==> config.mk <==
export PLATFORM = ihp-sg13g2
export DESIGN_NAME = cache_ctrl_4way_flat
export DESIGN_NICKNAME = d
export VERILOG_FILES = /design/src/rtl/cache_pkg.sv /design/src/rtl/cache_ctrl_4way_if.sv /design/src/rtl/cache_tag_match.sv /design/src/rtl/cache_ctrl_4way.sv /design/src/flat_wrapper.sv
export SDC_FILE = /design/constraint.sdc
export NUM_CORES = 1
export LEC_CHECK = 0
export BUFFER_PORTS_ARGS = -buffer_cell sg13g2_buf_2
export CORE_MARGIN = 24
export CORE_UTILIZATION = 25
export DETAILED_ROUTE_END_ITERATION = 8
export GPL_ROUTABILITY_DRIVEN = 0
export PLACE_DENSITY_LB_ADDON = 0.3
export SYNTH_ARGS = -nofsm -noshare
export SYNTH_HDL_FRONTEND = slang
export SYNTH_HIERARCHICAL = 1
export SYNTH_SLANG_ARGS = --single-unit
export TNS_END_PERCENT = 30
==> constraint.sdc <==
create_clock -name clk -period 2.4 [get_ports clk]
set_clock_uncertainty 0.05 [all_clocks]
set_input_delay 0.12 -clock clk [delete_from_list [all_inputs] [get_ports clk]]
set_output_delay 0.12 -clock clk [all_outputs]
set_load 0.01 [all_outputs]
==> src/rtl/cache_pkg.sv <==
// Shared types and sizing for the 4-way fully associative cache set controller.
package cache_pkg;

    localparam int unsigned WAYS  = 4;
    localparam int unsigned WAY_W = 2;

    typedef enum logic [2:0] {
        IDLE,
        COMPARE,
        MEM_RD,
        MEM_WR,
        RESP
    } state_t;

    // Word-granular tag: byte-offset bits [1:0] are dropped.
    function automatic int unsigned tag_w(input int unsigned addr_w);
        return addr_w - 2;
    endfunction

endpackage

==> src/rtl/cache_ctrl_4way_if.sv <==
// CPU, memory and lru-side signals of the cache set controller.
// slave is the controller; master is the surrounding system.
interface cache_ctrl_4way_if
    import cache_pkg::*;
#(
    parameter int unsigned ADDR_W = 32,
    parameter int unsigned DATA_W = 32
);

    logic              cpu_req;
    logic              cpu_we;
    logic [ADDR_W-1:0] cpu_addr;
    logic [DATA_W-1:0] cpu_wdata;
    logic              cpu_ready;
    logic              cpu_done;
    logic [DATA_W-1:0] cpu_rdata;

    logic              mem_req;
    logic              mem_we;
    logic [ADDR_W-1:0] mem_addr;
    logic [DATA_W-1:0] mem_wdata;
    logic              mem_ack;
    logic [DATA_W-1:0] mem_rdata;

    logic [WAY_W-1:0]  lru_way;
    logic              lru_hit;
    logic              lru_en;
    logic [WAY_W-1:0]  lru_victim;

    modport master (
        output cpu_req, cpu_we, cpu_addr, cpu_wdata,
        input  cpu_ready, cpu_done, cpu_rdata,
        input  mem_req, mem_we, mem_addr, mem_wdata,
        output mem_ack, mem_rdata,
        input  lru_way, lru_hit, lru_en,
        output lru_victim
    );

    modport slave (
        input  cpu_req, cpu_we, cpu_addr, cpu_wdata,
        output cpu_ready, cpu_done, cpu_rdata,
        output mem_req, mem_we, mem_addr, mem_wdata,
        input  mem_ack, mem_rdata,
        output lru_way, lru_hit, lru_en,
        input  lru_victim
    );

endinterface

==> src/rtl/cache_tag_match.sv <==
// Valid-gated tag comparators for the four ways with lowest-index priority
// for both the hit way and the first free way.
module cache_tag_match
    import cache_pkg::*;
#(
    parameter int unsigned TAG_W = 30
) (
    input  logic [TAG_W-1:0] tag,
    input  logic [WAYS-1:0]  valid,
    input  logic [TAG_W-1:0] tags [WAYS],
    output logic             hit,
    output logic [WAY_W-1:0] hit_way,
    output logic             any_invalid,
    output logic [WAY_W-1:0] first_invalid
);

    // Scan from the top way down so the lowest matching index is written last.
    always_comb begin
        hit           = 1'b0;
        hit_way       = '0;
        any_invalid   = 1'b0;
        first_invalid = '0;
        for (int i = int'(WAYS) - 1; i >= 0; i--) begin
            if (valid[i] && (tags[i] == tag)) begin
                hit     = 1'b1;
                hit_way = WAY_W'(i);
            end
            if (!valid[i]) begin
                any_invalid   = 1'b1;
                first_invalid = WAY_W'(i);
            end
        end
    end

endmodule

==> src/rtl/cache_ctrl_4way.sv <==
// Write-through, no-write-allocate controller for one 4-way fully associative
// set; drives the lru block and takes its victim for refills.
module cache_ctrl_4way
    import cache_pkg::*;
#(
    parameter int unsigned ADDR_W = 32,
    parameter int unsigned DATA_W = 32
) (
    input logic              clk,
    input logic              reset,
    cache_ctrl_4way_if.slave bus
);

    localparam int unsigned TAG_W = tag_w(ADDR_W);

    state_t            state;
    logic [WAYS-1:0]   valid;
    logic [TAG_W-1:0]  tags [WAYS];
    logic [DATA_W-1:0] data [WAYS];

    logic              req_we;
    logic [TAG_W-1:0]  req_tag;
    logic [WAY_W-1:0]  fill_way;

    logic              hit;
    logic [WAY_W-1:0]  hit_way;
    logic              any_invalid;
    logic [WAY_W-1:0]  first_invalid;

    cache_tag_match #(
        .TAG_W (TAG_W)
    ) u_tag_match (
        .tag           (req_tag),
        .valid         (valid),
        .tags          (tags),
        .hit           (hit),
        .hit_way       (hit_way),
        .any_invalid   (any_invalid),
        .first_invalid (first_invalid)
    );

    // Tag/data arrays are written here but deliberately left out of reset.
    always_ff @(posedge clk) begin
        if (reset) begin
            state         <= IDLE;
            valid         <= '0;
            req_we        <= 1'b0;
            req_tag       <= '0;
            fill_way      <= '0;
            bus.cpu_ready <= 1'b1;
            bus.cpu_done  <= 1'b0;
            bus.cpu_rdata <= '0;
            bus.mem_req   <= 1'b0;
            bus.mem_we    <= 1'b0;
            bus.mem_addr  <= '0;
            bus.mem_wdata <= '0;
            bus.lru_way   <= '0;
            bus.lru_hit   <= 1'b0;
            bus.lru_en    <= 1'b0;
        end else begin
            bus.cpu_done <= 1'b0;
            bus.lru_en   <= 1'b0;
            bus.lru_hit  <= 1'b0;
            case (state)
                IDLE: begin
                    if (bus.cpu_req) begin
                        bus.cpu_ready <= 1'b0;
                        req_we        <= bus.cpu_we;
                        req_tag       <= bus.cpu_addr[ADDR_W-1:2];
                        bus.mem_addr  <= bus.cpu_addr & ~ADDR_W'(3);
                        bus.mem_wdata <= bus.cpu_wdata;
                        state         <= COMPARE;
                    end
                end
                COMPARE: begin
                    if (hit) begin
                        bus.lru_en  <= 1'b1;
                        bus.lru_hit <= 1'b1;
                        bus.lru_way <= hit_way;
                        if (req_we) begin
                            data[hit_way] <= bus.mem_wdata;
                            bus.mem_req   <= 1'b1;
                            bus.mem_we    <= 1'b1;
                            state         <= MEM_WR;
                        end else begin
                            bus.cpu_rdata <= data[hit_way];
                            bus.cpu_done  <= 1'b1;
                            state         <= RESP;
                        end
                    end else begin
                        bus.mem_req <= 1'b1;
                        bus.mem_we  <= req_we;
                        if (req_we) begin
                            state <= MEM_WR;
                        end else begin
                            // Never evict while a free way exists.
                            fill_way <= any_invalid ? first_invalid : bus.lru_victim;
                            state    <= MEM_RD;
                        end
                    end
                end
                MEM_RD: begin
                    if (bus.mem_ack) begin
                        tags[fill_way]  <= req_tag;
                        data[fill_way]  <= bus.mem_rdata;
                        valid[fill_way] <= 1'b1;
                        bus.cpu_rdata   <= bus.mem_rdata;
                        bus.lru_en      <= 1'b1;
                        bus.lru_hit     <= 1'b1;
                        bus.lru_way     <= fill_way;
                        bus.mem_req     <= 1'b0;
                        bus.mem_we      <= 1'b0;
                        bus.cpu_done    <= 1'b1;
                        state           <= RESP;
                    end
                end
                MEM_WR: begin
                    if (bus.mem_ack) begin
                        bus.mem_req  <= 1'b0;
                        bus.mem_we   <= 1'b0;
                        bus.cpu_done <= 1'b1;
                        state        <= RESP;
                    end
                end
                RESP: begin
                    bus.cpu_ready <= 1'b1;
                    state         <= IDLE;
                end
                default: begin
                    bus.cpu_ready <= 1'b1;
                    state         <= IDLE;
                end
            endcase
        end
    end

endmodule

==> src/flat_wrapper.sv <==
// flat-port wrapper written by rule: the top's interface ports become plain ports
module cache_ctrl_4way_flat import cache_pkg::*;
#(
    parameter int unsigned ADDR_W = 32,
    parameter int unsigned DATA_W = 32
)
  (clk, reset, bus_cpu_req, bus_cpu_we, bus_cpu_addr, bus_cpu_wdata, bus_cpu_ready, bus_cpu_done, bus_cpu_rdata, bus_mem_req, bus_mem_we, bus_mem_addr, bus_mem_wdata, bus_mem_ack, bus_mem_rdata, bus_lru_way, bus_lru_hit, bus_lru_en, bus_lru_victim);
  cache_ctrl_4way_if #(.ADDR_W(ADDR_W), .DATA_W(DATA_W)) bus_i ();
  input logic clk;
  input logic reset;
  input wire logic [$bits(bus_i.cpu_req)-1:0] bus_cpu_req;
  input wire logic [$bits(bus_i.cpu_we)-1:0] bus_cpu_we;
  input wire logic [$bits(bus_i.cpu_addr)-1:0] bus_cpu_addr;
  input wire logic [$bits(bus_i.cpu_wdata)-1:0] bus_cpu_wdata;
  output wire logic [$bits(bus_i.cpu_ready)-1:0] bus_cpu_ready;
  output wire logic [$bits(bus_i.cpu_done)-1:0] bus_cpu_done;
  output wire logic [$bits(bus_i.cpu_rdata)-1:0] bus_cpu_rdata;
  output wire logic [$bits(bus_i.mem_req)-1:0] bus_mem_req;
  output wire logic [$bits(bus_i.mem_we)-1:0] bus_mem_we;
  output wire logic [$bits(bus_i.mem_addr)-1:0] bus_mem_addr;
  output wire logic [$bits(bus_i.mem_wdata)-1:0] bus_mem_wdata;
  input wire logic [$bits(bus_i.mem_ack)-1:0] bus_mem_ack;
  input wire logic [$bits(bus_i.mem_rdata)-1:0] bus_mem_rdata;
  output wire logic [$bits(bus_i.lru_way)-1:0] bus_lru_way;
  output wire logic [$bits(bus_i.lru_hit)-1:0] bus_lru_hit;
  output wire logic [$bits(bus_i.lru_en)-1:0] bus_lru_en;
  input wire logic [$bits(bus_i.lru_victim)-1:0] bus_lru_victim;
  assign bus_i.cpu_req = bus_cpu_req;
  assign bus_i.cpu_we = bus_cpu_we;
  assign bus_i.cpu_addr = bus_cpu_addr;
  assign bus_i.cpu_wdata = bus_cpu_wdata;
  assign bus_cpu_ready = bus_i.cpu_ready;
  assign bus_cpu_done = bus_i.cpu_done;
  assign bus_cpu_rdata = bus_i.cpu_rdata;
  assign bus_mem_req = bus_i.mem_req;
  assign bus_mem_we = bus_i.mem_we;
  assign bus_mem_addr = bus_i.mem_addr;
  assign bus_mem_wdata = bus_i.mem_wdata;
  assign bus_i.mem_ack = bus_mem_ack;
  assign bus_i.mem_rdata = bus_mem_rdata;
  assign bus_lru_way = bus_i.lru_way;
  assign bus_lru_hit = bus_i.lru_hit;
  assign bus_lru_en = bus_i.lru_en;
  assign bus_i.lru_victim = bus_lru_victim;
  cache_ctrl_4way #(.ADDR_W(ADDR_W), .DATA_W(DATA_W)) u_core (.clk(clk), .reset(reset), .bus(bus_i));
endmodule
# [Word-level counts from Yosys, hierarchy flattened]
# Memory sizes are Yosys's and may differ from the RTL's.
# Cells that the tools add are included.
[op_classes] n_lt_le_gt_ge=4 reduce_logical=21 addsub=0 div_mod_pow=0 multipliers=0 shift=0 bitwise_logic=6 mux=60 n_eq_ne=13
[ops] cell="two-way mux 32 bit" count=4
[ops] cell="bitwise mux 120 bit" count=1
[ops] cell="== test 30 bit" count=4
[ops] cell="one-hot mux 32 bit (2 select lines)" count=1
[ops] cell="demux 30 bit (select 2 bit)" count=1
[ops] cell="OR reduction 32 bit" count=1
[ops] cell="two-way mux 30 bit" count=1
[ops] cell="two-way mux 1 bit" count=28
[ops] cell="two-way mux 2 bit" count=12
[ops] cell="two-way mux 3 bit" count=4
[ops] cell="AND reduction 3 bit" count=4
[ops] cell="one-hot mux 1 bit (2 select lines)" count=5
[ops] cell="one-hot mux 3 bit (3 select lines)" count=1
[ops] cell="AND reduction 2 bit" count=4
[ops] cell="== test 3 x 2 -> 1 bit (second input constant)" count=2
[ops] cell="logical AND 1 bit" count=6
[ops] cell="!= test 2 bit (second input constant)" count=3
[ops] cell="!= test 2 x 1 -> 1 bit (second input constant)" count=2
[ops] cell="inverter 1 bit" count=4
[ops] cell="bitwise OR 4 bit" count=1
[ops] cell="one-hot mux 2 bit (2 select lines)" count=1
[ops] cell="AND reduction 4 bit" count=1
[ops] cell="nonzero test 2 bit" count=2
[ops] cell="== test 3 x 1 -> 1 bit (second input constant)" count=1
[ops] cell="other kinds (10)" count=10
[totals] out_inout_bits=104 input_bits=103 n_memories=1 ramBits=128 romBits=0 latchBits=0 elab_cells=122 register_bits=231
[memory_table] name="u_core.data" depth=4 word_bits=32 read_ports=1 rd_clocked_by_memory_dff=0 wr=1 line_no="cache_ctrl_4way.sv:19" text="logic [DATA_W-1:0] data [WAYS];"

# [Longest topological paths before layout]
# Gate-level depths: netlist (run 1).
[depth] word_depth=11 ltp_mapped=13

# [Modules after synthesis]
# The synthesis (run 1) kept the hierarchy.
[modules_own_cells] mod="cache_ctrl_4way" area_each_um2=28553.2 n_inst=1 seq_area_each_um2=17587.0 cells_each=1199
[modules_own_cells] mod="cache_tag_match" area_each_um2=2300.7 n_inst=1 seq_area_each_um2=0.0 cells_each=172

# [Worst setup path before layout (run 1)]
# No wires, ideal clock.
[synth_timing] kind="register to register" startpoint="reg u_core/bus.mem_addr[23] (netlist name)" endpoint="reg u_core/bus.cpu_rdata[0] (netlist name)" stages_incl_launch_ff=12 arrival_time_ns=1.967 synth_period_minus_slack_ns=2.155 path_slack_ns=0.245 setup_ns=0.138 path_cell_list="dfrbpq_1 xnor2_1 nand4_1 nor4_1 nand4_1 o21ai_1 and2_1 buf_1 buf_1 mux4_1 nand2_1 a221oi_1"

==> results of run 1 <==
## power breakdown
part / total [mW] / internal [mW] / switching, mW
clock: 5.27 / 3.45 / 1.81
sequential: 8.66 / 8.51 / 0.150
combinational: 1.29 / 0.624 / 0.664
## critical path, stage by stage, from the launching register on
cell	delay, ns
dfrbpq_1	0.20
buf_4	0.14
xnor2_1	0.10
nand4_1	0.16
nor4_2	0.20
nand4_1	0.22
buf_1	0.12
nand2b_1	0.06
or2_2	0.11
nand3b_1	0.14
nor4_2	0.23
a21oi_2	0.16
buf_8	0.16
buf_16	0.09
mux2_1	0.13
## area by class of cell
type / count / area (um2) / share of cell area (%)
Clock inverter: 1 / 5.44 / 0.0132
Multi-Input combinational cell: 877 / 12400 / 29.9
Tie cell: 361 / 2620 / 6.34
Sequential cell: 359 / 17600 / 42.6
Clock buffer: 57 / 2590 / 6.25
Inverter: 40 / 220 / 0.531
Timing Repair Buffer: 513 / 5950 / 14.4
## cells by family (layout without fill, tap and decap cells)
group	Yosys count	count (layout)	synth area share, %
flops	359	359	57.0
simple gates	326	326	9.54
mux	314	314	20.5
buf+inv	133	611	3.15
xor+xnor	121	121	5.69
compound gates	116	116	4.03
other cells	2	361	0.0470
## metal layers
layer   up-vias  share of wire [%]  track usage [%]
Metal5        -             0.0014                0
Metal3      123                 45             9.45
Metal2     5538                 54             14.1
Metal1     6488                  -                -
Metal4        2                1.5            0.118
## stage by stage
| step | util (%) | TNS [ns] | area, um2 | std cells |
|---|---|---|---|---|
| after global routing | 33.9 | -11.95 | 41400 | 2208 |
| after CTS | 33.4 | -0.000132 | 40700 | 2198 |
| after detailed placement | 30.2 | -11.42 | 36800 | 2071 |
| final | 33.9 | 0 | 41400 | 2208 |
| after global placement | 30.2 | -11.41 | 36800 | 2071 |
| after floorplan | - | 0 | 33500 | 1730 |
## flip-flops by register name, summed over array words and instances, names as in the netlist
signal / cells
u_core/bus.cpu_done: 1
u_core/bus.cpu_rdata: 32
u_core/bus.cpu_ready: 1
u_core/bus.lru_en: 1
u_core/bus.lru_way: 2
u_core/bus.mem_addr: 30
u_core/bus.mem_req: 1
u_core/bus.mem_wdata: 32
u_core/bus.mem_we: 1
u_core/data: 128
u_core/fill_way: 2
u_core/req_we: 1
u_core/state: 3
u_core/tags: 120
u_core/valid: 4
## how the worst min path moves through the flow
stage | start | to
after floorplan | bus_cpu_addr[10] | u_core/bus.mem_addr[10]$_SDFFE_PP0P_
after global routing | bus_cpu_we | u_core/req_we$_SDFFE_PP0P_
after global placement | bus_cpu_wdata[23] | u_core/bus.mem_wdata[23]$_SDFFE_PP0P_
final | bus_cpu_addr[2] | u_core/bus.mem_addr[2]$_SDFFE_PP0P_
after detailed placement | bus_cpu_addr[29] | u_core/bus.mem_addr[29]$_SDFFE_PP0P_
after CTS | bus_cpu_addr[2] | u_core/bus.mem_addr[2]$_SDFFE_PP0P_
## cells in the final DEF, fill, tap and decap left out, types with 40 or more instances in the layout
cell type	count
inv_1	40
buf_2	238
xnor2_1	84
tiehi	359
buf_16	74
a21oi_1	76
buf_1	151
dfrbpq_1	346
mux2_1	282
dlygate4sd3_1	62
nand2_1	156
## what timing repair did
action	4_1_cts	5_1_grt
resized for setup	33	60
setup endpoints to repair	153	157
hold buffers	62	0
pin swaps	28	19
setup buffers	8	10
endpoints found under the hold margin	62	0
==> impl_metrics.tcl, run 1 <==
set metrics [dict create \
    period_share_pct 99.5 \
    antenna_found_initial 0 \
    port_buffers 202 \
    crit_fanout 7 \
    setup_ws_ns 0.0131 \
    regToRegEndpoint "u_core/data[1][16]$_DFFE_PP_" \
    leakage_nw 5310 \
    antennaDiodeCount 0 \
    clk_latency_ns 0.29 \
    endpoint_kind "register" \
    startpoint_type "register" \
    required_ns 2.52 \
    max-slew-margin-rel_pct 75.5 \
    syn_inst 1371 \
    setup_viol_count_final 0 \
    yosysWarnings 5 \
    via_per_inst 5.50 \
    fillCellCount 7692 \
    yosys-top-cells-count "dfrbpq_1, mux2_1, nand2_1" \
    grt_pass1_wl_um 105000 \
    drt-total-wl_um 71900 \
    layout_min_cycle_time_ns 2.39 \
    holdWs_ns 0.00947 \
    yosysMostFrequentCell "dfrbpq_1" \
    status "finished, final reports clean" \
    wl_per_cell_um 32.6 \
    rrSetupSlack_ns 0.01 \
    route.metal3.wl_um 32000 \
    clk_path_buf_depth 3 \
    rr_worst_depth 14 \
    htreeDepth 3 \
    antenna_left 0 \
    syn_avg_cell_area_um2 22.5 \
    dr_wl_metal4_um 1080 \
    die_x_um 399 \
    grt_use_total_pct 5.81 \
    timing_worst_setup_path_type "reg -> reg" \
    post-route-drc-count 0 \
    synth_top_area_share_pct 57.0 \
    drt-metal2-wl_um 38800 \
    hold_depth 3 \
    finalMaxSlewViolations 0 \
    grt_max_degree 9 \
    dieArea_um2 159000 \
    synth_area_leaders "dfrbpq_1, mux2_1, mux4_1, xnor2_1, nand2_1" \
    syn_area_um2 30900 \
    ir_worst_vdd_v 0.0102 \
    fmax_ghz 0.419 \
    synth_seq_area_share_pct 57.0 \
    drt_iter0_markers 468 \
    finalNetCount 2309 \
    area_growth_pct 34.0 \
    ys_ff_latch 359 \
    hold_path_class "in -> reg" \
    place_ws_ns -0.140 \
    arrival_ns 2.50 \
    synth_top_area_cell "dfrbpq_1" \
    drive_gt1_share_pct 18.1 \
    grt-ovfl-total 0 \
    cts_root_buf "buf_16" \
    coreArea_um2 122000 \
    grt_setup_unrepaired "yes" \
    numCtsBuffers 54 \
    yosysUniqueCellTypes 33 \
    start_util_pct 25.3 \
    drv_fanout 0 \
    worstReg2RegStart "u_core/bus.mem_addr[28]$_SDFFE_PP0P_" \
    ys.flop_type "dfrbpq_1" \
    power_mw 15.2 \
    grt_pass1_vias 13438 \
    cts_tree "built" \
    clkTransAtPathRegs_ns 0.02 \
    drv_cap 0 \
    finalHoldViolCount 0 \
    die_h_um 399 \
    dr.pass1.iters 4 \
    critPathCapture "u_core/data[1][16]$_DFFE_PP_" \
    startpoint "u_core/bus.mem_addr[28]$_SDFFE_PP0P_" \
    clock-sinks 359 \
    tap_cells 0 \
    dp_hpwl_um 57300 \
    rows 92 \
    vias 12151 \
    io_pins 207 \
    tightest_slew_ns 0.615 \
    pwr_density_cell_nw_per_um2 368 \
]
Note: power is estimated with default switching activity, not from simulation.
==> run 2, diff against run 1 <==
Settings changed: CTS_BUF_LIST from default to sg13g2_buf_8, HOLD_SLACK_MARGIN from default to 0.1.
==> run 2 against run 1 <==
Non-clock buffer count rose by 40. First-iteration DRC count increased by 0.85%. Wire length increased by 0.61%. Combinational power up 3%. Critical path type unchanged. Largest cell class unchanged. Largest power group unchanged.
==> impl_metrics.tcl, run 2 (same netlist as run 1, synthesis figures left out) <==
set metrics [dict create \
    die_x_um 399 \
    p_switching_mw 2.37 \
    io_pins 207 \
    grt_pass1_vias 13572 \
    largest_register "u_core/data" \
    post-route-drc-count 0 \
    antennaDiodeCount 0 \
    ir_worst_vdd_v 0.0102 \
    endpoint_kind "register" \
    dieArea_um2 159000 \
    crit_fanout 8 \
    coreArea_um2 122000 \
    seqPwrFrac_pct 65.1 \
    numCtsBuffers 54 \
    min_from "bus_mem_rdata[17]" \
    die_h_um 399 \
    clk_path_buf_depth 3 \
    area_growth_pct 31.6 \
    fillCellCount 7749 \
    rr_worst_depth 15 \
    finalHoldViolCount 0 \
    cts_tree "built" \
    p_sw_share_pct 17.8 \
    rows 92 \
    power_mw 13.3 \
    finalMaxSlewViolations 0 \
    drt-total-wl_um 72400 \
    intPower_mw 10.9 \
    p_comb_share_pct 10.0 \
    setup_ws_ns 0.0306 \
    cts_root_buf "buf_8" \
    tightest_slew_ns 0.577 \
    holdPathEnd "u_core/data[2][17]$_DFFE_PP_" \
    vias 12223 \
    finish.instance_area_um2 40600 \
    via_per_inst 5.44 \
    fmax_ghz 0.422 \
    rrSetupSlack_ns 0.03 \
    hold_depth 3 \
    startpoint_type "register" \
    tns_ns 0 \
    arrival_ns 2.52 \
    port_buffers 202 \
    drv_cap 0 \
    drt_iter0_markers 472 \
    multi_input_area_um2 12400 \
    drive_gt1_share_pct 17.3 \
    setup_viol_count_final 0 \
    register_area_um2 17600 \
    pwr_density_cell_nw_per_um2 327 \
    worstReg2RegStart "u_core/bus.mem_addr[20]$_SDFFE_PP0P_" \
    wl_per_cell_um 32.2 \
    tap_cells 0 \
    grt_max_degree 9 \
    timing_worst_setup_path_type "reg -> reg" \
    largest_reg_flops 128 \
    final_cell_mix "tiehi, dfrbpq_1, mux2_1" \
    grt-ovfl-total 0 \
    clock-sinks 359 \
    layout_min_cycle_time_ns 2.37 \
    clkTransAtPathRegs_ns 0.04 \
    place_ws_ns -0.140 \
    required_ns 2.55 \
    grt_setup_unrepaired "yes" \
    regToRegEndpoint "u_core/data[0][28]$_DFFE_PP_" \
    startpoint "u_core/bus.mem_addr[20]$_SDFFE_PP0P_" \
    htreeDepth 3 \
    hold_path_class "in -> reg" \
    reg_top3 "u_core/data: 128 flops, u_core/tags: 120 flops" \
    max-slew-margin-rel_pct 77.0 \
    start_util_pct 25.3 \
    period_share_pct 98.7 \
    dp_hpwl_um 57300 \
    holdWs_ns 0.164 \
    antenna_found_initial 0 \
    leakage_nw 5330 \
    finalNetCount 2349 \
    clk_latency_ns 0.33 \
    grt_pass1_wl_um 106000 \
    drv_fanout 0 \
    layout_commonest_cell "tiehi" \
    status "finished, final reports clean" \
    pwr-share-clk_pct 24.9 \
    grt_use_total_pct 5.84 \
    postPlaceCellArea_um2 36800 \
    antenna_left 0 \
    dr.pass1.iters 4 \
]
[run 2: cell count changes in the layout (fill, tap and decap cells not counted), moves of 3 or more]
| cell | change |
|---|---|
| buf_1 | +5 |
| buf_8 | +60 |
| nand2_1 | +7 |
| nor4_1 | -3 |
| dlygate4sd3_1 | +41 |
| buf_16 | -63 |
| nand2_2 | -7 |
| nor4_2 | +3 |
[run 2: area by class of cell]
class | count | area share [%]
repair buffers | 553 | 15.8
clock inverters | 1 | 0.0134
inverters | 40 | 0.536
flip-flops and latches | 359 | 43.4
multi-input cells | 877 | 30.5
tie cells | 361 | 6.45
clock buffers | 57 | 3.31
[run 2: metal layers]
| layer | wire length [um] | up-vias | global-route usage (%) | part of all wire (%) |
|---|---|---|---|---|
| Metal2 | 39200 | 5550 | 14.2 | 54 |
| Metal4 | 1110 | 2 | 0.118 | 1.5 |
| Metal3 | 32100 | 110 | 9.52 | 44 |
| Metal1 | - | 6561 | - | - |
| Metal5 | 3 | - | 0 | 0.0041 |
[run 2: worst max path at each step]
stage	to	slack, ns	cells after the start
floorplan	u_core/bus.cpu_rdata[0]$_SDFFE_PP0P_	0.24	11
global placement	u_core/data[3][6]$_DFFE_PP_	-0.14	14
detailed placement	u_core/data[3][13]$_DFFE_PP_	-0.14	14
CTS	u_core/data[0][28]$_DFFE_PP_	-0.008	14
global route	u_core/data[1][13]$_DFFE_PP_	-0.10	14
finish	u_core/data[0][28]$_DFFE_PP_	0.03	15
[run 2: worst max-delay path, stage by stage, from the launching register on]
cell,delay (ns)
dfrbpq_1,0.26
buf_8,0.13
xnor2_1,0.09
nand4_1,0.15
nor4_2,0.20
nand4_1,0.19
buf_1,0.12
nand2b_1,0.06
or2_2,0.11
nand3b_1,0.14
buf_1,0.11
nor4_2,0.16
a21oi_2,0.11
buf_8,0.14
buf_4,0.09
mux2_1,0.14
[run 2: metrics by stage]
step	cells	utilization, %
2_1_floorplan	1730	-
3_3_place_gp	2071	30.2
3_5_place_dp	2071	30.2
4_1_cts	2233	32.8
5_1_grt	2248	33.3
6_report	2248	33.3
[run 2: power groups by stage]
| stage | clock network (mW) | logic, mW | registers (mW) |
|---|---|---|---|
| final | 3.30 | 1.33 | 8.64 |
| after global placement | 0 | 1.20 | 8.72 |
| after detailed placement | 0 | 1.21 | 8.73 |
| after global routing | 3.58 | 1.48 | 8.66 |
| after CTS | 3.35 | 1.34 | 8.65 |
| after floorplan | 0 | 0.658 | 8.72 |
[run 2: repair_timing]
item | 4_1_cts | 5_1_grt
resized for setup | 25 | 47
endpoints found under the setup margin | 154 | 159
setup buffers | 5 | 13
hold endpoints to repair | 133 | 7
pin swaps | 22 | 38
hold buffers | 101 | 2
==> run 3, diff against run 2 <==
Settings changed: SETUP_SLACK_MARGIN from default to 0.05.
==> run 3 against run 2 <==
The run now ends with negative setup slack unresolved. Highest routed layer is now Metal4. Wire length shrank 0.14%. Clock power is essentially flat. Combinational power about the same. Clock-buffer cell count did not move. First-iteration DRC count decreased by 2.3%. Critical endpoint is now u_core/data[0][31]$_DFFE_PP_.
==> impl_metrics.tcl, run 3 (same netlist as run 1, synthesis figures left out) <==
set metrics [dict create \
    status "finished with violations" \
    violations "negative setup slack" \
    layout_min_cycle_time_ns 2.41 \
    reg_top3 "u_core/data: 128 flops, u_core/tags: 120 flops" \
    period_share_pct 100 \
    ir_worst_vdd_v 0.0101 \
    startpoint_type "register" \
    grt_max_degree 9 \
    drt_iter0_markers 461 \
    clk_latency_ns 0.33 \
    final_cell_mix "tiehi, dfrbpq_1, mux2_1" \
    crit_fanout 8 \
    finalNetCount 2348 \
    drive_gt1_share_pct 17.1 \
    place_ws_ns -0.140 \
    clkTransAtPathRegs_ns 0.04 \
    largest_register "u_core/data" \
    wl_per_cell_um 32.2 \
    regToRegEndpoint "u_core/data[0][31]$_DFFE_PP_" \
    grt_use_total_pct 5.85 \
    setup_ws_ns -0.00720 \
    finish.instance_area_um2 40700 \
    start_util_pct 25.3 \
    post_layout_nonfiller_instances 2247 \
    tightest_slew_ns 0.562 \
    setup_viol_count_final 9 \
    leakage_nw 5330 \
    layout_commonest_cell "tiehi" \
    grtUsagemetal2_pct 14.2 \
    rr_worst_depth 15 \
    finalHoldViolCount 0 \
    die_h_um 399 \
    endpoint_kind "register" \
    clk_path_buf_depth 3 \
    vias 12247 \
    largest_reg_flops 128 \
    tap_cells 0 \
    grt_pass1_vias 13578 \
    rows 92 \
    drv_cap 0 \
    io_pins 207 \
    arrival_ns 2.56 \
    worstReg2RegStart "u_core/bus.mem_addr[20]$_SDFFE_PP0P_" \
    antenna_left 0 \
    postPlaceCellArea_um2 36800 \
    antenna_found_initial 0 \
    dp.cells 2071 \
    cts_tree "built" \
    max-slew-margin-rel_pct 77.6 \
    grt_pass1_wl_um 106000 \
    drt-total-wl_um 72300 \
    clock-sinks 359 \
    htreeDepth 3 \
    dp_hpwl_um 57300 \
    area_growth_pct 31.8 \
    numCtsBuffers 54 \
    grt_setup_unrepaired "yes" \
    dr.pass1.iters 5 \
    pwr_density_cell_nw_per_um2 327 \
    hold_path_class "in -> reg" \
    min_from "bus_mem_rdata[17]" \
    finalMaxSlewViolations 0 \
    busiest_layer "Metal2" \
    die_x_um 399 \
    critPathCapture "u_core/data[0][31]$_DFFE_PP_" \
    timing_worst_setup_path_type "reg -> reg" \
    grt-ovfl-total 0 \
    groute.layer.metal4.usage_pct 0.118 \
    cts_root_buf "buf_8" \
    startpoint "u_core/bus.mem_addr[20]$_SDFFE_PP0P_" \
    antennaDiodeCount 0 \
    drv_fanout 0 \
    fmax_ghz 0.415 \
    via_per_inst 5.45 \
    metal3_usage_pct 9.53 \
    rrSetupSlack_ns -0.007 \
    post-route-drc-count 0 \
    required_ns 2.55 \
    coreArea_um2 122000 \
    dieArea_um2 159000 \
    port_buffers 202 \
]
==> run 3: cell count changes in the layout (fill, tap and decap cells not counted), sizes merged <==
| cell | before | now |
|---|---|---|
| buf | 507 | 506 |
==> run 3: report_power, final <==
| part | switching (mW) | internal, mW |
|---|---|---|
| registers | 0.149 | 8.49 |
| clock network | 1.55 | 1.75 |
| logic | 0.677 | 0.662 |
| total | 2.37 | 10.9 |
==> run 3: area by class of cell <==
class                           count  area, um2
Tie cell                          361       2620
Inverter                           40        218
Timing Repair Buffer              552       6520
Sequential cell                   359      17600
Clock buffer                       57       1340
Clock inverter                      1       5.44
Fill cell                        7747      81300
Multi-Input combinational cell    877      12400
==> run 3: through the flow <==
step / hold slack [ns] / power [mW] / utilization, % / TNS, ns
after global placement: 0.243 / 9.92 / 30.2 / -11.41
after floorplan: 0.176 / 9.38 / - / 0
after global routing: 0.102 / 13.7 / 33.3 / -12.03
after CTS: 0.100 / 13.3 / 33.0 / -0.802
after detailed placement: 0.245 / 9.94 / 30.2 / -11.42
final: 0.163 / 13.3 / 33.3 / -0.0302
==> run 3: layer usage <==
metal	wire length [um]	part of all wire, %
Metal2	39100	54
Metal3	32100	44
Metal4	979	1.4
Metal5	0	0
==> run 3: critical path, stage by stage (launching register included) <==
cell and delay, ns:
dfrbpq_1 0.26, buf_8 0.13, xnor2_1 0.09, nand4_1 0.15, nor4_2 0.21, nand4_1 0.22
buf_1 0.12, nand2b_1 0.06, or2_2 0.11, nand3b_1 0.14, buf_1 0.11, nor4_2 0.16
a21oi_2 0.11, buf_8 0.14, buf_8 0.09, mux2_1 0.13
==> run 3: how the worst min path moves through the flow <==
| stage | to | cells after the start |
|---|---|---|
| after CTS | u_core/bus.cpu_rdata[30]$_SDFFE_PP0P_ | 4 |
| final | u_core/data[2][17]$_DFFE_PP_ | 3 |
| after global routing | u_core/data[0][16]$_DFFE_PP_ | 3 |
| after floorplan | u_core/bus.mem_addr[10]$_SDFFE_PP0P_ | 2 |
| after detailed placement | u_core/bus.mem_addr[29]$_SDFFE_PP0P_ | 3 |
| after global placement | u_core/bus.mem_wdata[23]$_SDFFE_PP0P_ | 3 |
==> run 3: timing repair <==
| item | 4_1_cts | 5_1_grt |
|---|---|---|
| resized for setup | 42 | 31 |
| setup endpoints to repair | 160 | 161 |
| hold buffers | 101 | 2 |
| hold endpoints to repair | 133 | 7 |
| setup buffers | 3 | 12 |
| pin swaps | 22 | 37 |
